<file path="src/rtl/mem_pkg.sv">
// =============================================================================
// Module      : mem_pkg
// Description : Shared types and helpers for the mem_2p two-port memory:
//               INIT/READY state encoding and the byte-lane merge used both
//               for partial writes and for write-first read bypass.
// Revision    : 1.0 - initial release
// =============================================================================
`default_nettype none

package mem_pkg;

    // Controller states: clearing the array, or serving reads/writes
    typedef enum logic [0:0] {
        MEM_INIT  = 1'b0,
        MEM_READY = 1'b1
    } mem_state_e;

    // Widest word the merge helper supports; callers cast in and out
    localparam int MEM_MAX_WIDTH = 256;
    localparam int MEM_MAX_BE    = MEM_MAX_WIDTH / 8;

    // Replace every byte lane of old_word whose enable bit is set with the
    // matching lane of new_word; disabled lanes keep their old value.
    function automatic logic [MEM_MAX_WIDTH-1:0] mem_merge(
        input logic [MEM_MAX_WIDTH-1:0] old_word,
        input logic [MEM_MAX_WIDTH-1:0] new_word,
        input logic [MEM_MAX_BE-1:0]    be
    );
        logic [MEM_MAX_WIDTH-1:0] result;
        result = old_word;
        for (int i = 0; i < MEM_MAX_BE; i++) begin
            if (be[i]) begin
                result[8*i +: 8] = new_word[8*i +: 8];
            end
        end
        return result;
    endfunction

endpackage : mem_pkg

`default_nettype wire

</file>
<file path="src/rtl/mem_init_seq.sv">
// =============================================================================
// Module      : mem_init_seq
// Description : INIT/READY controller for mem_2p. After reset it walks an
//               index from 0 to DEPTH-1, requesting one zero-write per cycle,
//               then parks in READY. All outputs are registered.
// Revision    : 1.0 - initial release
// =============================================================================
`default_nettype none

module mem_init_seq
    import mem_pkg::*;
#(
    parameter int DEPTH      = 16,
    parameter int ADDR_WIDTH = $clog2(DEPTH)
) (
    input  logic                  clk,
    input  logic                  rst_n,
    output logic                  clr_en_o,
    output logic [ADDR_WIDTH-1:0] clr_addr_o,
    output logic                  init_busy_o,
    output logic                  ready_o
);

    localparam logic [ADDR_WIDTH-1:0] LAST_IDX = ADDR_WIDTH'(DEPTH - 1);

    mem_state_e            state_q;
    logic [ADDR_WIDTH-1:0] index_q;
    logic                  busy_q;
    logic                  ready_q;

    // Clear-sequence FSM: reset always restarts the walk from entry 0
    always_ff @(posedge clk) begin
        if (!rst_n) begin
            state_q <= MEM_INIT;
            index_q <= '0;
            busy_q  <= 1'b1;
            ready_q <= 1'b0;
        end else begin
            case (state_q)
                MEM_INIT: begin
                    if (index_q == LAST_IDX) begin
                        state_q <= MEM_READY;
                        index_q <= '0;
                        busy_q  <= 1'b0;
                        ready_q <= 1'b1;
                    end else begin
                        index_q <= index_q + 1'b1;
                    end
                end
                MEM_READY: begin
                    state_q <= MEM_READY;
                end
                default: begin
                    state_q <= MEM_INIT;
                    index_q <= '0;
                    busy_q  <= 1'b1;
                    ready_q <= 1'b0;
                end
            endcase
        end
    end

    // The clear write is active for exactly the cycles the FSM sits in INIT
    assign clr_en_o    = busy_q;
    assign clr_addr_o  = index_q;
    assign init_busy_o = busy_q;
    assign ready_o     = ready_q;

endmodule : mem_init_seq

`default_nettype wire

</file>
<file path="src/rtl/mem_2p.sv">
// =============================================================================
// Module      : mem_2p
// Description : Simple two-port (1W/1R) memory with byte enables, registered
//               read data with a one-cycle valid pulse, and a self-clear
//               sequence after every reset. Out-of-range writes are dropped,
//               out-of-range reads return zero.
// Build macro : MEM_BYPASS_EN - when defined, a same-address read/write
//               returns write-first (merged) data; otherwise read-first.
// Revision    : 1.0 - initial release
// =============================================================================
`default_nettype none

module mem_2p
    import mem_pkg::*;
#(
    parameter int WIDTH      = 8,
    parameter int DEPTH      = 16,
    parameter int ADDR_WIDTH = $clog2(DEPTH),
    parameter int BE_WIDTH   = WIDTH / 8
) (
    input  logic                  clk,
    input  logic                  rst_n,
    input  logic                  wr_en,
    input  logic [ADDR_WIDTH-1:0] wr_addr,
    input  logic [WIDTH-1:0]      wr_data,
    input  logic [BE_WIDTH-1:0]   wr_be,
    input  logic                  rd_en,
    input  logic [ADDR_WIDTH-1:0] rd_addr,
    output logic [WIDTH-1:0]      rd_data,
    output logic                  rd_valid,
    output logic                  init_busy
);

    // -------------------------------------------------------------------------
    // Clear-sequence controller
    // -------------------------------------------------------------------------
    logic                  w_clr_en;
    logic [ADDR_WIDTH-1:0] w_clr_addr;
    logic                  w_ready;

    mem_init_seq #(
        .DEPTH      (DEPTH),
        .ADDR_WIDTH (ADDR_WIDTH)
    ) u_init_seq (
        .clk         (clk),
        .rst_n       (rst_n),
        .clr_en_o    (w_clr_en),
        .clr_addr_o  (w_clr_addr),
        .init_busy_o (init_busy),
        .ready_o     (w_ready)
    );

    // -------------------------------------------------------------------------
    // Storage and write path
    // -------------------------------------------------------------------------
    logic [WIDTH-1:0]      mem_q [DEPTH];

    logic                  w_wr_in_range;
    logic [ADDR_WIDTH-1:0] w_wr_idx;
    logic                  w_wr_fire;
    logic [WIDTH-1:0]      w_wr_merged;

    assign w_wr_in_range = (32'(wr_addr) < DEPTH);
    // Index forced to 0 when out of range so the array is never selected
    // past its end; the write itself is suppressed by w_wr_fire.
    assign w_wr_idx      = w_wr_in_range ? wr_addr : '0;
    // Writes are accepted only in READY and never in a reset cycle
    assign w_wr_fire     = rst_n & w_ready & wr_en & w_wr_in_range & (|wr_be);
    assign w_wr_merged   = WIDTH'(mem_merge(MEM_MAX_WIDTH'(mem_q[w_wr_idx]),
                                            MEM_MAX_WIDTH'(wr_data),
                                            MEM_MAX_BE'(wr_be)));

    // Array update: clear writes during INIT, merged user writes in READY
    always_ff @(posedge clk) begin
        if (rst_n && w_clr_en) begin
            mem_q[w_clr_addr] <= '0;
        end else if (w_wr_fire) begin
            mem_q[w_wr_idx] <= w_wr_merged;
        end
    end

    // -------------------------------------------------------------------------
    // Read path
    // -------------------------------------------------------------------------
    logic                  w_rd_in_range;
    logic [ADDR_WIDTH-1:0] w_rd_idx;
    logic                  w_rd_fire;
    logic [WIDTH-1:0]      rd_data_d;
    logic [WIDTH-1:0]      rd_data_q;
    logic                  rd_valid_q;

    assign w_rd_in_range = (32'(rd_addr) < DEPTH);
    assign w_rd_idx      = w_rd_in_range ? rd_addr : '0;
    assign w_rd_fire     = rst_n & w_ready & rd_en;

    // Next read word: array contents, zero when out of range, optional bypass
    always_comb begin
        rd_data_d = '0;
        if (w_rd_in_range) begin
            rd_data_d = mem_q[w_rd_idx];
        end
`ifdef MEM_BYPASS_EN
        if (w_wr_fire && w_rd_in_range && (wr_addr == rd_addr)) begin
            rd_data_d = w_wr_merged;
        end
`endif
    end

    // Registered read result; data holds between reads, valid is a pulse
    always_ff @(posedge clk) begin
        if (!rst_n) begin
            rd_data_q  <= '0;
            rd_valid_q <= 1'b0;
        end else begin
            rd_valid_q <= w_rd_fire;
            if (w_rd_fire) begin
                rd_data_q <= rd_data_d;
            end
        end
    end

    assign rd_data  = rd_data_q;
    assign rd_valid = rd_valid_q;

endmodule : mem_2p

`default_nettype wire

</file>
<file path="config.mk">
export PLATFORM = asap7
export DESIGN_NAME = mem_2p
export DESIGN_NICKNAME = d
export VERILOG_FILES = /design/src/rtl/mem_pkg.sv /design/src/rtl/mem_init_seq.sv /design/src/rtl/mem_2p.sv
export SDC_FILE = /design/constraint.sdc
export NUM_CORES = 1
export LEC_CHECK = 0
export ABC_CLOCK_PERIOD_IN_PS = 427
export BUFFER_PORTS_ARGS = -buffer_cell BUFx2_ASAP7_75t_R
export CAP_MARGIN = 20
export CORE_MARGIN = 1
export CORE_UTILIZATION = 45
export CORNER = WC
export CTS_CLUSTER_SIZE = 40
export DETAILED_ROUTE_END_ITERATION = 10
export GPL_TIMING_DRIVEN = 0
export PLACE_DENSITY = 0.73
export SKIP_LAST_GASP = 1
export SLEW_MARGIN = 5
export SYNTH_ARGS = -nofsm -noshare
export SYNTH_HDL_FRONTEND = slang
export SYNTH_SLANG_ARGS = --single-unit
</file>
<file path="constraint.sdc">
# times in ps, capacitances in fF
create_clock -name clk -period 427 [get_ports clk]
set_input_delay 21.35 -clock clk [delete_from_list [all_inputs] [get_ports clk]]
set_output_delay 21.35 -clock clk [all_outputs]
set_load 2 [all_outputs]
</file>
<file path="asap7_excerpts/config.mk">
# Some lines of asap7/config.mk
# A value set with ?= is a default, which the design's own settings replace.
export DONT_USE_CELLS          = *x1p*_ASAP7* *xp*_ASAP7*
export DONT_USE_CELLS          += SDF* ICG*
export IO_PLACER_H             ?= M4
export IO_PLACER_V             ?= M5
export PLACE_DENSITY ?= 0.60
export MIN_ROUTING_LAYER       ?= M2
export MIN_CLK_ROUTING_LAYER   ?= M4
export MAX_ROUTING_LAYER       ?= M7
</file>
<file path="asap7_excerpts/tech.lef">
# Some lines of asap7/lef/asap7_tech_1x_201209.lef
LAYER M2
  TYPE ROUTING ;
  DIRECTION HORIZONTAL ;
  WIDTH 0.018 ;
  PITCH 0.045 0.036 ;
END M2
LAYER M3
  TYPE ROUTING ;
  DIRECTION VERTICAL ;
  PITCH 0.036 ;
  WIDTH 0.018 ;
END M3
LAYER M4
  TYPE ROUTING ;
  DIRECTION HORIZONTAL ;
  PITCH 0.048 ;
  WIDTH 0.024 ;
END M4
LAYER M5
  TYPE ROUTING ;
  DIRECTION VERTICAL ;
  PITCH 0.048 ;
  WIDTH 0.024 ;
END M5
LAYER M6
  TYPE ROUTING ;
  DIRECTION HORIZONTAL ;
  PITCH 0.064 ;
  WIDTH 0.032 ;
END M6
LAYER M7
  TYPE ROUTING ;
  DIRECTION VERTICAL ;
  PITCH 0.064 ;
  WIDTH 0.032 ;
  TYPE ROUTING ;
  DIRECTION VERTICAL ;
END M7
# Some lines of asap7/lef/asap7sc7p5t_28_R_1x_220121a.lef
SITE asap7sc7p5t
  CLASS CORE ;
  SIZE 0.054 BY 0.270 ;
END asap7sc7p5t
</file>
<file path="asap7_excerpts/setRC.tcl">
# Some lines of asap7/setRC.tcl
# kohm/um and fF/um, for estimates until the routed wires are extracted.
set_layer_rc -layer M2 -resistance 4.62311E-02 -capacitance 1.84542E-01
set_layer_rc -layer M3 -resistance 3.63251E-02 -capacitance 1.53955E-01
set_layer_rc -layer M4 -resistance 2.03083E-02 -capacitance 1.89434E-01
set_layer_rc -layer M5 -resistance 1.93005E-02 -capacitance 1.71593E-01
set_layer_rc -layer M6 -resistance 1.18619E-02 -capacitance 1.76146E-01
set_layer_rc -layer M7 -resistance 1.25311E-02 -capacitance 1.47030E-01
set_wire_rc -signal -resistance 3.23151E-02 -capacitance 1.73323E-01
set_wire_rc -clock -resistance 5.13971E-02 -capacitance 1.44549E-01
</file>
<file path="asap7_excerpts/cells.lib">
/* An excerpt, not the whole library; the values are those that the flow read. Cells: for some kinds
   of gate, the type with the most instances after synthesis (run 1). Some cells of the worst setup
   path after synthesis (run 1) are included. Delay tables are given for some arcs of that path. All
   files have the units and conditions of the first. Other cells, attributes and tables are omitted.
   */
/* asap7/lib/NLDM/asap7sc7p5t_AO_RVT_SS_nldm_211120.lib.gz */
library (asap7sc7p5t_AO_RVT_SS_nldm_211120) {
  delay_model : table_lookup;
  capacitive_load_unit (1,ff);
  leakage_power_unit : "1pW";
  time_unit : "1ps";
  voltage_unit : "1V";
  nom_temperature : 100;
  nom_voltage : 0.63;
  operating_conditions (PVT_0P63V_100C) {
    process : 1;
    temperature : 100;
    voltage : 0.63;
  }
  cell (AO21x1_ASAP7_75t_R) {
    area : 0.08748;
    leakage_power () {
      value : 1595.57;
    }
    pin (Y) {
      direction : output;
      function : "(A1 * A2) + (B)";
      max_capacitance : 46.08;
    }
    pin (A1) {
      direction : input;
      capacitance : 0.514506;
    }
    pin (A2) {
      direction : input;
      capacitance : 0.528252;
    }
    pin (B) {
      direction : input;
      capacitance : 0.529141;
    }
  }
}
/* asap7/lib/NLDM/asap7sc7p5t_INVBUF_RVT_SS_nldm_220122.lib.gz */
library (asap7sc7p5t_INVBUF_RVT_SS_nldm_211120) {
  lu_table_template (delay_template_7x7_x1) {
    variable_1 : input_net_transition;
    variable_2 : total_output_net_capacitance;
  }
  cell (BUFx12f_ASAP7_75t_R) {
    area : 0.26244;
    pin (Y) {
      direction : output;
      function : "A";
      max_capacitance : 368.64;
      timing () {
        related_pin : "A";
        timing_sense : positive_unate;
        timing_type : combinational;
        cell_rise (delay_template_7x7_x1) {
          index_1 ("5, 10, 20, 40, 80, 160, 320");
          index_2 ("5.76, 11.52, 23.04, 46.08, 92.16, 184.32, 368.64");
          values ( \
            "20.9181, 24.8557, 31.7963, 44.8584, 70.4563, 121.402, 223.122", \
            "22.8209, 26.7596, 33.6961, 46.7635, 72.3666, 123.319, 225.032", \
            "26.4584, 30.3715, 37.3318, 50.3473, 75.9606, 126.935, 228.668", \
            "32.95, 36.8993, 43.8158, 56.9376, 82.5666, 133.532, 235.264", \
            "42.113, 46.1799, 53.2984, 66.4738, 92.1066, 143.016, 244.75", \
            "54.9534, 59.3618, 66.6964, 79.9182, 105.558, 156.542, 258.21", \
            "72.1665, 77.2751, 85.1705, 98.586, 124.202, 175.113, 277.101" \
          );
        }
      }
    }
    pin (A) {
      direction : input;
      capacitance : 2.17579;
    }
  }
}
/* asap7/lib/NLDM/asap7sc7p5t_OA_RVT_SS_nldm_211120.lib.gz */
library (asap7sc7p5t_OA_RVT_SS_nldm_211120) {
  lu_table_template (delay_template_7x7_x1) {
    variable_1 : input_net_transition;
    variable_2 : total_output_net_capacitance;
  }
  cell (OA211x2_ASAP7_75t_R) {
    area : 0.11664;
    pin (Y) {
      direction : output;
      function : "(A1 * B * C) + (A2 * B * C)";
      max_capacitance : 92.16;
      timing () {
        related_pin : "A1";
        timing_sense : positive_unate;
        timing_type : combinational;
        cell_rise (delay_template_7x7_x1) {
          index_1 ("5, 10, 20, 40, 80, 160, 320");
          index_2 ("1.44, 2.88, 5.76, 11.52, 23.04, 46.08, 92.16");
          values ( \
            "37.8339, 44.3584, 55.2799, 74.8001, 112.159, 186.04, 333.436", \
            "39.2214, 45.7299, 56.6646, 76.1929, 113.531, 187.435, 334.832", \
            "42.1827, 48.7102, 59.6258, 79.1572, 116.501, 190.413, 337.813", \
            "48.538, 54.9962, 65.9056, 85.4219, 122.854, 196.77, 344.178", \
            "59.4174, 65.9883, 76.9229, 96.4618, 133.893, 207.805, 355.224", \
            "74.2894, 81.0469, 92.1645, 111.841, 149.518, 223.403, 370.828", \
            "94.1479, 101.523, 112.95, 132.903, 170.331, 244.55, 392.209" \
          );
        }
      }
    }
    pin (A1) {
      direction : input;
      capacitance : 0.452518;
    }
    pin (A2) {
      direction : input;
      capacitance : 0.481403;
    }
    pin (B) {
      direction : input;
      capacitance : 0.364942;
    }
    pin (C) {
      direction : input;
      capacitance : 0.375156;
    }
  }
  cell (OAI22x1_ASAP7_75t_R) {
    area : 0.1458;
    leakage_power () {
      value : 2409.13;
    }
    pin (Y) {
      direction : output;
      function : "(!A1 * !A2) + (!B1 * !B2)";
      max_capacitance : 46.08;
    }
    pin (A1) {
      direction : input;
      capacitance : 0.986373;
    }
    pin (A2) {
      direction : input;
      capacitance : 1.12479;
    }
    pin (B1) {
      direction : input;
      capacitance : 0.900174;
    }
    pin (B2) {
      direction : input;
      capacitance : 1.03847;
    }
  }
}
/* asap7/lib/NLDM/asap7sc7p5t_SEQ_RVT_SS_nldm_220123.lib */
library (asap7sc7p5t_SEQ_RVT_SS_nldm_220123) {
  cell (DFFHQNx1_ASAP7_75t_R) {
    area : 0.2916;
    leakage_power () {
      value : 3148.24;
    }
    pin (QN) {
      direction : output;
      function : "IQN";
      max_capacitance : 46.08;
    }
    pin (CLK) {
      direction : input;
      capacitance : 0.446638;
    }
    pin (D) {
      direction : input;
      capacitance : 0.524726;
    }
    ff (IQN,IQNN) {
      clocked_on : "CLK";
      next_state : "!D";
    }
  }
}
/* asap7/lib/NLDM/asap7sc7p5t_SIMPLE_RVT_SS_nldm_211120.lib.gz */
library (asap7sc7p5t_SIMPLE_RVT_SS_nldm_211120) {
  lu_table_template (delay_template_7x7_x1) {
    variable_1 : input_net_transition;
    variable_2 : total_output_net_capacitance;
  }
  cell (AND2x2_ASAP7_75t_R) {
    area : 0.08748;
    leakage_power () {
      value : 2258.46;
    }
    pin (Y) {
      direction : output;
      function : "(A * B)";
      max_capacitance : 92.16;
    }
    pin (A) {
      direction : input;
      capacitance : 0.447496;
    }
    pin (B) {
      direction : input;
      capacitance : 0.490388;
    }
  }
  cell (AND5x2_ASAP7_75t_R) {
    area : 0.2916;
    pin (Y) {
      direction : output;
      function : "(A * B * C * D * E)";
      max_capacitance : 368.64;
      timing () {
        related_pin : "E";
        timing_sense : positive_unate;
        timing_type : combinational;
        cell_rise (delay_template_7x7_x1) {
          index_1 ("5, 10, 20, 40, 80, 160, 320");
          index_2 ("5.76, 11.52, 23.04, 46.08, 92.16, 184.32, 368.64");
          values ( \
            "73.4575, 94.1477, 132.132, 206.246, 353.888, 648.875, 1238.82", \
            "74.9466, 95.5762, 133.603, 207.703, 355.331, 650.351, 1240.3", \
            "77.3268, 98.0299, 136.018, 210.127, 357.77, 652.858, 1242.72", \
            "81.2352, 101.884, 139.911, 214.025, 361.648, 656.757, 1246.61", \
            "87.4116, 108.187, 146.21, 220.31, 367.953, 662.954, 1252.9", \
            "96.2637, 117.314, 155.589, 229.813, 377.411, 672.512, 1262.36", \
            "107.701, 129.332, 167.969, 242.494, 390.244, 685.423, 1275.25" \
          );
        }
      }
    }
    pin (A) {
      direction : input;
      capacitance : 0.930814;
    }
    pin (B) {
      direction : input;
      capacitance : 0.885103;
    }
    pin (C) {
      direction : input;
      capacitance : 0.912315;
    }
    pin (D) {
      direction : input;
      capacitance : 0.881985;
    }
    pin (E) {
      direction : input;
      capacitance : 0.86807;
    }
  }
  cell (NAND2x1_ASAP7_75t_R) {
    area : 0.08748;
    leakage_power () {
      value : 1019.9;
    }
    pin (Y) {
      direction : output;
      function : "(!A) + (!B)";
      max_capacitance : 46.08;
    }
    pin (A) {
      direction : input;
      capacitance : 0.924899;
    }
    pin (B) {
      direction : input;
      capacitance : 0.924444;
    }
  }
}
</file>
; Word-level counts from Yosys, hierarchy flattened
; Memory sizes are Yosys's and may differ from the RTL's. A register that Yosys moved wholly into a read port is not among the register bits.
; Cells that the tools add are included.
[word_totals]
memories = 1
mem_bits_rw = 128
ff_bits = 8
wordCells = 31
output_inout_bits = 10
[memory_table]
columns = name, words, width, rd, rd_ports_with_merged_regs, write_ports, line
row1 = mem_q, 16, 8, 1, 1, 1, mem_2p.sv:56  ; logic [WIDTH-1:0] mem_q [DEPTH];
[op_classes]
n_eq_ne = 2
reduce_logical = 5
n_mux = 12
add_sub_neg = 1
bitwise_logic = 5
[op_table]
columns = op, count
row1 = 8-bit 2-to-1 mux, 2
row2 = 4-bit 2-to-1 mux, 2
row3 = 8-bit OR reduction, 1
row4 = 1-bit 2-to-1 mux, 7
row5 = 4-bit by 1-bit adder with 4-bit output (second input constant), 1
row6 = 1-bit bitwise AND, 4
row7 = 4-bit equality test (second input constant), 1
row8 = 2-bit AND reduction, 2
row9 = 1-bit one-hot mux with 2 select lines, 1
row10 = 1-bit logical AND, 1
row11 = 1-bit zero test, 1
row12 = 1-bit inequality test (second input constant), 1
row13 = 1-bit NOT, 1

; Depth between registers and ports, before layout
; Gate-level depths: netlist (run 1).
[depth]
word_depth = 9
depth_mapped = 8

; Modules after synthesis
; A second synthesis (run 1) with hierarchy kept.
[unflattened]
cells_unflattened = 825
area_unflattened_um2 = 102.731
[by_module_without_submodules]
columns = mod, area_per_inst_um2, n_inst, cells_each, seq_area_each_um2
row1 = mem_2p, 98.167, 1, 790, 39.949
row2 = mem_init_seq, 4.564, 1, 35, 2.041

; Least setup slack after synthesis (run 1)
; No wires, ideal clock.
[synth_timing]
path_kind = register to register
from = register u_init_seq.busy_q (netlist: u_init_seq.clr_en_o)
to = memory mem_q[11][6]
path_slack_ps = 12.3
n_path_buf = 2
synth_period_minus_slack_ps = 414.7
required_ps = 416.1
stages_incl_launch_ff = 8
setup_time_ps = 10.9
arrival_time_ps = 403.9
cell_sequence = DFFHQNx1 > AND3x1 > BUFx6f > AND5x2 > OA211x2 > AND2x4 > BUFx12f > OAI22x1
[synth_via]
elab_chain_len = 6
word_cells_on_any_way = 10
cone_classes = 7 x mux / 3 x reduce/logical
[synth_lines]
columns = item, line
row1 = "start, declared", mem_init_seq.sv:28  ; logic busy_q;
row2 = "start signal, assigned", mem_init_seq.sv:36  ; busy_q <= 1'b1;
row3 = "start signal, assigned", mem_init_seq.sv:44  ; busy_q <= 1'b0;
row4 = "start signal, assigned", mem_init_seq.sv:56  ; busy_q <= 1'b1;
row5 = 1-bit logical AND *, mem_2p.sv:75  ; if (rst_n && w_clr_en) begin
row6 = 1-bit 2-to-1 mux, mem_2p.sv:75
row7 = 1-bit 2-to-1 mux (implied by the code), mem_2p.sv:78  ; mem_q[w_wr_idx] <= w_wr_merged;
row8 = 2-bit AND reduction (no source line), --
row9 = 8-bit OR reduction (no source line), --
row10 = 8-bit 2-to-1 mux (no source line) (tied with other cells), --
row11 = "end, declared", mem_2p.sv:56
; Mark *: on every way between the ends. The rest lies on a longest branch, timed or not.

; Final worst setup path (run 1)
[layout_timing]
from = register u_init_seq.busy_q (netlist: u_init_seq.clr_en_o)
to = memory mem_q[0][0]
; The elaborated chain is that of the path after synthesis.

; Use of the excerpt's cells after synthesis (run 1)
[synth_cells_by_type]
columns = cell, count, area_um2
row1 = DFFHQNx1, 144, 41.990
row2 = OAI22x1, 128, 18.662
row3 = AND2x2, 61, 5.336
row4 = AO21x1, 55, 4.811
row5 = NAND2x1, 49, 4.287
row6 = OA211x2, 18, 2.100
row7 = AND5x2, 4, 1.166
row8 = BUFx12f, 2, 0.525
row9 = other types (25), 197, 18.764
row10 = total, 658, 97.642

; Slew, load and delay along the worst setup path after synthesis (run 1)
; No wires, ideal clock.
[synth_launch]
path_kind = register to register
launch_clk_at_ps = 0.0
[synth_path_arcs]
columns = cell, pins, edge_in_out, input_transition_ps, fanout, output_load_fF, arc_delay_ps, t_out_ps
row1 = DFFHQNx1, CLK to QN, rise to rise, 0.0, 4, 3.36, 90.7, 90.7
row2 = AND3x1, A to Y, rise to rise, 65.2, 1, 1.12, 51.2, 142.0
row3 = BUFx6f, A to Y, rise to rise, 26.9, 8, 5.35, 31.6, 173.5
row4 = AND5x2, E to Y, rise to rise, 19.2, 9, 7.84, 84.6, 258.2
row5 = OA211x2, A1 to Y, rise to rise, 69.1, 4, 3.77, 66.4, 324.6
row6 = AND2x4, B to Y, rise to rise, 39.4, 1, 2.18, 36.3, 360.9
row7 = BUFx12f, A to Y, rise to rise, 16.5, 8, 8.77, 27.2, 388.1
row8 = OAI22x1, B1 to Y, rise to fall, 17.7, 1, 0.52, 15.8, 403.9
[synth_path_end]
arrival_time_ps = 403.9
required_ps = 416.1
path_slack_ps = 12.3

==> results of run 1 <==
-- power by group through the flow --
stage	Clock (mW)	Combinational [mW]	Sequential, mW
detailed placement	0	0.0942	0.407
CTS	0.347	0.0964	0.397
global route	0.356	0.101	0.399
global placement	0	0.0927	0.407
floorplan	0	0.0785	0.404
finish	0.346	0.0973	0.397
-- area by class of cell --
| cell class | instances | area, sq um |
|---|---|---|
| Tap cell | 108 | 3.15 |
| Fill cell | 974 | 103 |
| Inverter | 40 | 1.81 |
| Multi-Input combinational cell | 426 | 49.0 |
| Buffer | 48 | 4.94 |
| Timing Repair Buffer | 50 | 3.70 |
| Sequential cell | 144 | 42.0 |
| Clock inverter | 4 | 0.292 |
| Clock buffer | 28 | 5.85 |
-- flip-flops by register name, indices dropped and copies added (netlist names) --
register               count
mem_q                    128
rd_data                    8
rd_valid                   1
u_init_seq.clr_addr_o      4
u_init_seq.clr_en_o        1
u_init_seq.ready_o         1
u_init_seq.state_q         1
-- path summary, 6_finish.rpt --
check                      startpoint           end  slack [ps]  depth (start not counted)
hold / removal             rd_addr[3]    rd_data[0]           4                          4
setup / recovery  u_init_seq.clr_en_o   mem_q[0][0]           8                          7
hold reg to reg          mem_q[11][2]  mem_q[11][2]          76                          1
setup reg to reg  u_init_seq.clr_en_o   mem_q[0][0]           8                          7
-- layer usage --
metal / up-vias / global-route usage
M7: - / 0
M6: 0 / 0
M5: 2 / 0.0205
M4: 51 / 0.0288
M3: 499 / 0.212
M2: 3819 / 0.233
M1: 2525 / -
-- per-stage QoR --
step	instance area, sq um	instances	util	total power [mW]
3_5_place_dp	103	794	0.480	0.502
4_1_cts	110	845	0.515	0.840
5_1_grt	111	848	0.517	0.856
6_report	111	848	0.517	0.841
3_3_place_gp	103	794	0.480	0.499
2_1_floorplan	97.6	658	-	0.483
-- cell usage after synthesis --
library cell and count:
AND2x2 61, AND2x4 6, AND2x6 2, AND3x1 19, AND4x1 9, AND5x1 4
AND5x2 4, AO21x1 55, AO21x2 2, AOI21x1 5, AOI22x1 24, BUFx12f 2
BUFx2 31, BUFx3 1, BUFx4f 2, BUFx6f 11, BUFx8 1, DFFHQNx1 144
INVx1 38, INVx2 1, INVx4 1, NAND2x1 49, NAND3x1 1, NOR2x1 13
OA211x2 18, OA21x2 1, OA31x2 2, OAI21x1 1, OAI22x1 128, OR2x2 1
OR3x1 18, OR4x1 1, XNOR2x2 2
-- worst reg2reg max path, stage delays in order, from the launching register on --
cell and delay (ps):
DFFHQNx1 84, BUFx3 37, NAND3x1 24, OR3x1 51
BUFx4f 39, AOI21x1 49, BUFx2 86, OAI22x1 35
-- repair_timing --
action / CTS / global route
setup buffers: 4 / 3
gates resized for setup: 0 / 6
endpoints found under the hold margin: 137 / 0
endpoints found under the setup margin: 128 / 81
pin swaps: 4 / 2
hold buffers: 15 / 0
-- kinds of logic (layout without fill, tap and decap cells) --
kind of cell / after synthesis / after routing / share of synthesized area
AOI/OAI and AO/OA: 236 / 236 / 0.313
xor gates and xnor gates: 2 / 2 / 0.00329
buffers and inverters: 88 / 170 / 0.0685
DFF: 144 / 144 / 0.430
and+or+nand+nor: 188 / 188 / 0.186
==> results by group, run 1 <==
Floorplan
  • Rows: 54
  • Core area: 214 sq um
  • Die ar.: 280 sq um
  • Boundary Pins: 31
  • Chip width: 16.7 um
  • Overall die height: 16.7 um
  • Initial Util: 0.456

Pwr
  • Switch share: 0.229
  • Clk network pwr share: 0.412
  • P_sw: 193 uW
  • Gate power share: 0.116
  • Peak supply drop: 0.00301 V
  • Leak: 1490 nW
  • Cell Int Power: 647 uW
  • Pwr dens: 7590 nW/um^2
  • Sequential Power Share: 0.472

CTS
  • Clock Sinks: 144
  • CTS root buf: BUFx4
  • CTS H-tree lvls: 4
  • CTS tree: done
  • CTS buffer count: 17
  • Clock Pin Slew Worst Setup and Hold Paths: 22 ps
  • Clock buffer depth: 2
  • Worst-skew pair later-pin latency: 125 ps

Synth
  • Yosys top cell area share: 0.430
  • Top post-synthesis cells by area: DFFHQNx1 (43%), OAI22x1 (19%), AND2x2 (5.5%)
  • Seq cells post-synth: 144
  • Number of synthesis warnings: 1
  • Syn Nets: 679
  • Synth unique cells: 33
  • Sequential fraction of the synthesis area: 0.430
  • Dominant cell type by area after synthesis: DFFHQNx1
  • Post-synthesis cell area: 97.6 sq um
  • Mapped Cells: 658
  • Syn_area_per_cell: 0.148 sq um

Timing
  • Period utilisation layout: 0.981
  • Rel. slew slack: 0.623
  • Final hold vios: 0
  • Skew final: 7.75 ps
  • Final setup fails: 0
  • Least-Margin Pin Slew: 120 ps
  • RSZ-0062 raised after global routing: true
  • Setup tns final: 0 ps
  • Max Clk Rate: 2390 MHz
  • Fin Hold WS: 3.63 ps
  • Post-layout minimum cycle time: 419 ps
  • Slew Limit Fails: 0
  • Worst setup margin: 8.04 ps

Placement
  • DP HPWL: 1770 um
  • Pre-CTS setup slack: -21.2 ps
  • # port buffers: 28
  • GPL Wtd Cong: 0.642

Worst setup path
  • Startpoint types: register
  • CP max stage delay: 85 ps
  • CP max-delay cell: BUFx2
  • CP Max Fanout: 10
  • Worst EP arrival: 529 ps
  • Crit path kind: reg2reg
  • CP Cell Sequence: BUFx3 > NAND3x1 > OR3x1 > BUFx4f > AOI21x1 > BUFx2 > OAI22x1
  • Top delay family on crit path: buffers and inverters
  • WP buf/inv: 3
  • Critical Path RT: 537 ps
  • Critical path capture point type: register

Layout
  • # nets final: 748
  • Share of layout cells above drive strength 1: 0.315
  • Commonest non-fill, non-tap cell in the layout: DFFHQNx1
  • Most frequent cells in the layout: DFFHQNx1 (144), OAI22x1 (128), BUFx2 (75), AND2x2 (61), AO21x1 (53)
  • Area Growth Syn to Fin: 13.4%
  • Number of diodes: 0

Drt
  • M4 routed WL: 229 um
  • Initial DRC Count: 206
  • Via density per instance: 8.13
  • M3 wire length: 1180 um
  • Routed Antenna Nets: 0
  • Drt pass-1 iters: 4
  • Via count: 6896
  • Final WL: 2340 um
  • WL M2: 879 um
  • DRC violations left: 0
  • DR WL/cell: 2.76 um
  • Top Layer Used: M6

Worst hold path
  • Path type of the worst min-delay path: in2reg

Global routing
  • Global-route wire length before repair: 3530 um
  • Gr usage total: 0.102
  • Pin count of the biggest net entering global routing: 17
  • Total gr overflow: 0
  • Vias in the first global route: 6361

Run
  • Max-cap violation count: 0

Outcome
  • Status: finished clean
Power figures use the tool's default switching activity.
==> run 2, diff against run 1 <==
- ABC_AREA: default -> 1
- HOLD_SLACK_MARGIN: default -> 6.0
==> run 2 against run 1 <==
The run now ends with setup timing unresolved; critical path depth up 2; area after synthesis rose by 18%; worst hold slack improved by 8.0 ps; critical path type unchanged; critical endpoint is now mem_q[2][2].
==> results by group, run 2 <==
Drt
  • Initial DRC Count: 98
  • Drt pass-1 iters: 5
  • WL M2: 1050 um
  • Via density per instance: 7.13
  • Final WL: 2600 um
  • DR WL/cell: 2.29 um
  • Via count: 8096
  • DRC violations left: 0
  • Routed Antenna Nets: 0
  • M3 wire length: 1270 um
  • M4 routed WL: 251 um

Global routing
  • Vias in the first global route: 7233
  • Gr usage total: 0.100
  • Pin count of the biggest net entering global routing: 17
  • Global-route wire length before repair: 3990 um
  • Total gr overflow: 0

Timing
  • Least-Margin Pin Slew: 161 ps
  • Max Clk Rate: 2220 MHz
  • Final setup fails: 128
  • Fin Hold WS: 11.7 ps
  • Post-layout minimum cycle time: 451 ps
  • Period utilisation layout: 1.06
  • Worst setup margin: -24.3 ps
  • Rel. slew slack: 0.498
  • Slew Limit Fails: 0
  • Final hold vios: 0
  • RSZ-0062 raised after global routing: true
  • Skew final: 7.68 ps

Pwr
  • Clk network pwr share: 0.449
  • Pwr dens: 5430 nW/um^2
  • Sequential Power Share: 0.446
  • Switch share: 0.232
  • Leak: 1660 nW
  • Gate power share: 0.106
  • Overall power: 710 uW
  • Peak supply drop: 0.00215 V
  • Cell Int Power: 543 uW
  • P_sw: 165 uW

CTS
  • CTS buffer count: 17
  • CTS tree: done
  • Worst-skew pair later-pin latency: 126 ps
  • Clock Pin Slew Worst Setup and Hold Paths: 23 ps
  • Clock Sinks: 144
  • CTS H-tree lvls: 4
  • CTS root buf: BUFx4
  • Clock buffer depth: 2

Worst setup path
  • Critical path capture point type: register
  • Critical Path RT: 525 ps
  • RR Endpoint: mem_q[2][2]
  • Crit path kind: reg2reg
  • Worst R2R Setup Slack: -24 ps
  • Worst R2R Path Depth: 9
  • Worst EP arrival: 549 ps
  • CP Cell Sequence: INVx2 > NAND2x2 > NOR2x2 > AOI21x1 > INVx2 > OAI21x1 > NOR2x2 > NAND2x2 > OAI21x1
  • CP max stage delay: 99 ps
  • Top delay family on crit path: simple AND/OR/NAND/NOR gates
  • Worst r2r src: u_init_seq.ready_o
  • Startpoint types: register
  • CP Max Fanout: 8
  • CP max-delay cell: DFFHQNx1
  • WP buf/inv: 2

Layout
  • Commonest non-fill, non-tap cell in the layout: OAI21x1
  • Area Growth Syn to Fin: 12.9%
  • Most flops, register: mem_q
  • # nets final: 1028
  • Final instance area: 131 sq um
  • Share of layout cells above drive strength 1: 0.241
  • Number of flip-flops in the largest register: 128
  • Filler instances: 1286
  • Number of diodes: 0
  • Most frequent cells in the layout: OAI21x1 (270), INVx1 (152), DFFHQNx1 (144), AO21x1 (116), BUFx2 (97)

Synth
  • Seq cells post-synth: 144
  • Count leader, synth: OAI21x1
  • Post-synthesis cell area: 116 sq um
  • Most frequent cells after synthesis: OAI21x1 (270), INVx1 (153), DFFHQNx1 (144), AO21x1 (116), BUFx2 (40)
  • Syn_area_per_cell: 0.126 sq um
  • Top post-synthesis cells by area: DFFHQNx1 (36%), OAI21x1 (27%), AO21x1 (8.8%)
  • Syn Nets: 942
  • Dominant cell type by area after synthesis: DFFHQNx1
  • Sequential fraction of the synthesis area: 0.363
  • Main synth FF type: DFFHQNx1
  • Mapped Cells: 921
  • Yosys top cell area share: 0.363
  • Number of synthesis warnings: 1
  • Post-synth ARST share: 0
  • Synth unique cells: 21

Placement
  • GPL Wtd Cong: 0.590
  • Pre-CTS setup slack: -35.6 ps
  • Area after DPL: 121 sq um
  • # port buffers: 26
  • DP HPWL: 1900 um

Floorplan
  • Boundary Pins: 31
  • Die ar.: 325 sq um
  • Initial Util: 0.454
  • Overall die height: 18.0 um
  • Rows: 59
  • Chip width: 18.0 um
  • Core area: 255 sq um

Outcome
  • Status: finished, violations left
  • Violated checks: setup timing

Worst hold path
  • Path type of the worst min-delay path: in2reg
  • Hold Crit Depth: 5
  • Min-delay src: wr_data[2]
  • Hold path endpoint: mem_q[3][2]

Run
  • Max-cap violation count: 0
-- run 2: changes by cell type after synthesis, moves of 26 or more --
cell	delta
AND2x2	-51
AO21x1	+61
AOI21x1	+33
INVx1	+115
NAND2x2	+26
OAI21x1	+269
OAI22x1	-128
-- run 2: cells by family (layout without fill, tap and decap cells) --
family | count (synthesis) | in the layout | synth area share
compound gates | 449 | 449 | 0.420
buf+inv | 223 | 319 | 0.111
flops | 144 | 144 | 0.363
simple gates | 105 | 105 | 0.106
-- run 2: worst max path at each step --
stage | startpoint | end | cells after the start
after detailed placement | u_init_seq.ready_o | mem_q[15][2] | 9
after global placement | u_init_seq.clr_en_o | mem_q[9][4] | 7
after floorplan | u_init_seq.clr_en_o | mem_q[11][5] | 9
final | u_init_seq.ready_o | mem_q[2][2] | 9
after CTS | u_init_seq.ready_o | mem_q[4][5] | 9
after global routing | u_init_seq.ready_o | mem_q[0][2] | 9
-- run 2: layer usage --
layer | GRT usage | share of wire
M4 | 0.0243 | 0.097
M3 | 0.197 | 0.49
M6 | 0 | 0
M2 | 0.248 | 0.40
M5 | 0.0194 | 0.012
M7 | 0 | 0
-- run 2: layout make-up --
cell class | instances | area (sq um) | share of cell area
clock inverters | 1 | 0.0729 | 0.000558
plain buffers | 62 | 5.95 | 0.0456
repair buffers | 67 | 5.03 | 0.0385
clock buffers | 28 | 5.32 | 0.0408
inverters | 161 | 7.26 | 0.0556
flip-flops and latches | 144 | 42.0 | 0.322
well taps | 118 | 3.44 | 0.0264
multi-input cells | 554 | 61.5 | 0.471
-- run 2: worst register-to-register path: cells and delay by family, from the launching register on --
kind,cells,stage delay (ps)
simple gates,4,160
compound gates,3,110
flops,1,99
buf+inv,2,55
-- run 2: stage by stage --
step | cells | utilization | TNS [ps]
final | 1135 | 0.513 | -2033
after global routing | 1135 | 0.513 | -4454
after CTS | 1132 | 0.512 | -1893
after detailed placement | 1065 | 0.476 | -3863
after global placement | 1065 | 0.476 | -3478
after floorplan | 921 | - | 0
-- run 2: what timing repair did --
item / in CTS / in global routing
hold endpoints to repair: 88 / 2
hold buffers: 30 / 1
setup buffers: 8 / 2
pin swaps: 31 / 25
endpoints found under the setup margin: 128 / 130
resized for setup: 29 / 1
-- run 2: power by group through the flow --
stage	combinational (mW)	clock, mW	sequential (mW)
2_1_floorplan	0.0563	0	0.327
3_3_place_gp	0.0685	0	0.327
3_5_place_dp	0.0688	0	0.327
4_1_cts	0.0741	0.318	0.316
5_1_grt	0.0777	0.330	0.316
6_report	0.0749	0.318	0.316
==> run 3, diff against run 2 <==
- ABC_AREA: 1 -> default
==> run 3 against run 2 <==
The flow now finishes without violations; worst hold slack worse by 6.9 ps; core utilization grew 0.70 points; total power rose by 19%; fmax rose by 8.7%; sequential share of layout area grew 5.6 points; first-iteration DRC count increased by 130%; wire length shrank 9.5%; non-clock buffer count decreased by 23; flip-flop and latch count unchanged; critical endpoint is now mem_q[0][0].
==> results by group, run 3 (same netlist as run 1, synthesis figures left out) <==
Outcome
  • Status: finished clean

Global routing
  • Global-route wire length before repair: 3550 um
  • GRT Max-Usage Layer: M2
  • Gr usage total: 0.102
  • M4 usage: 0.0299
  • Grt M2 use: 0.233
  • Total gr overflow: 0
  • Grt M3 use: 0.213
  • Pin count of the biggest net entering global routing: 17
  • Vias in the first global route: 6382

CTS
  • Clock Sinks: 144
  • Worst-skew pair later-pin latency: 126 ps
  • CTS buffer count: 17
  • CTS root buf: BUFx4
  • Clock Pin Slew Worst Setup and Hold Paths: 22 ps
  • CTS tree: done
  • Clock buffer depth: 2
  • CTS H-tree lvls: 4

Drt
  • Via count: 6948
  • Final WL: 2350 um
  • Routed Antenna Nets: 0
  • Drt pass-1 iters: 4
  • Via density per instance: 8.12
  • Initial DRC Count: 222
  • DRC violations left: 0
  • DR WL/cell: 2.75 um

Layout
  • Area Growth Syn to Fin: 14.0%
  • Number of flip-flops in the largest register: 128
  • Commonest non-fill, non-tap cell in the layout: DFFHQNx1
  • Most flops, register: mem_q
  • # nets final: 756
  • Share of layout cells above drive strength 1: 0.322
  • Most frequent cells in the layout: DFFHQNx1 (144), OAI22x1 (128), BUFx2 (83), AND2x2 (61), AO21x1 (53)
  • Final Non-Filler Cells: 856
  • Fin util: 0.520
  • Filler instances: 972
  • Final instance area: 111 sq um
  • Number of diodes: 0

Timing
  • Least-Margin Pin Slew: 122 ps
  • Max Clk Rate: 2410 MHz
  • Slew Limit Fails: 0
  • Final setup fails: 0
  • Worst setup margin: 11.7 ps
  • Post-layout minimum cycle time: 415 ps
  • RSZ-0062 raised after global routing: true
  • Final hold vios: 0
  • Skew final: 8.19 ps
  • Rel. slew slack: 0.619
  • Period utilisation layout: 0.973

Pwr
  • Clk network pwr share: 0.411
  • Pwr dens: 7560 nW/um^2
  • Sequential Power Share: 0.472
  • P_sw: 193 uW
  • Overall power: 842 uW
  • Switch share: 0.229
  • Peak supply drop: 0.00301 V
  • Leak: 1500 nW
  • Gate power share: 0.117
  • Cell Int Power: 647 uW

Floorplan
  • Chip width: 16.7 um
  • Die ar.: 280 sq um
  • Rows: 54
  • Overall die height: 16.7 um
  • Boundary Pins: 31
  • Core area: 214 sq um
  • Initial Util: 0.456

Worst setup path
  • Critical Path RT: 537 ps
  • CP Max Fanout: 10
  • Crit path kind: reg2reg
  • Startpoint types: register
  • Worst EP arrival: 525 ps
  • Critical path capture point type: register

Placement
  • Placed Cells incl. Taps: 794
  • DP HPWL: 1770 um
  • Area after DPL: 103 sq um
  • # port buffers: 28
  • GPL Wtd Cong: 0.642
  • Pre-CTS setup slack: -21.2 ps

Run
  • Max-cap violation count: 0

Worst hold path
  • Path type of the worst min-delay path: in2reg
-- run 3: timing repair --
action	4_1_cts	5_1_grt
hold buffers	23	0
resized for setup	0	6
hold endpoints to repair	138	0
setup buffers	4	3
setup endpoints to repair	128	68
pin swaps	4	2
-- run 3: area by class of cell --
type	count	area (sq um)	area share
Clock buffer	28	5.85	0.0525
Clock inverter	4	0.292	0.00262
Sequential cell	144	42.0	0.377
Buffer	48	4.94	0.0444
Timing Repair Buffer	58	4.29	0.0385
Inverter	40	1.81	0.0162
Tap cell	108	3.15	0.0283
Multi-Input combinational cell	426	49.0	0.440
-- run 3: per-stage QoR --
step	hold WS [ps]	setup TNS [ps]
after floorplan	52.6	0
after global placement	72.4	-812
after detailed placement	73.6	-1442
after CTS	6.04	0
after global routing	6.74	-1.86
final	4.73	0
-- run 3: power by group through the flow --
stage | logic (mW) | registers [mW] | clock network (mW)
floorplan | 0.0785 | 0.404 | 0
global placement | 0.0927 | 0.407 | 0
detailed placement | 0.0942 | 0.407 | 0
CTS | 0.0974 | 0.397 | 0.347
global route | 0.102 | 0.399 | 0.356
finish | 0.0987 | 0.397 | 0.346
-- run 3: metal layers --
layer  up-vias  wire [um]
M1        2541          -
M3         486       1190
M6           0          2
M2        3866        885
M7           -          0
M5           2         46
M4          53        231
-- run 3: path summary, 6_finish.rpt --
check / from / end / slack (ps) / cells past startpoint
max: u_init_seq.clr_en_o / mem_q[0][0] / 12 / 7
min reg2reg: mem_q[11][2] / mem_q[11][2] / 76 / 1
min: wr_data[6] / mem_q[12][6] / 5 / 4
max reg2reg: u_init_seq.clr_en_o / mem_q[0][0] / 12 / 7
-- run 3: critical path, stage by stage, from the launching register on --
cell,delay (ps)
DFFHQNx1,84
BUFx3,36
NAND3x1,22
OR3x1,51
BUFx4f,39
AOI21x1,47
BUFx2,84
OAI22x1,32
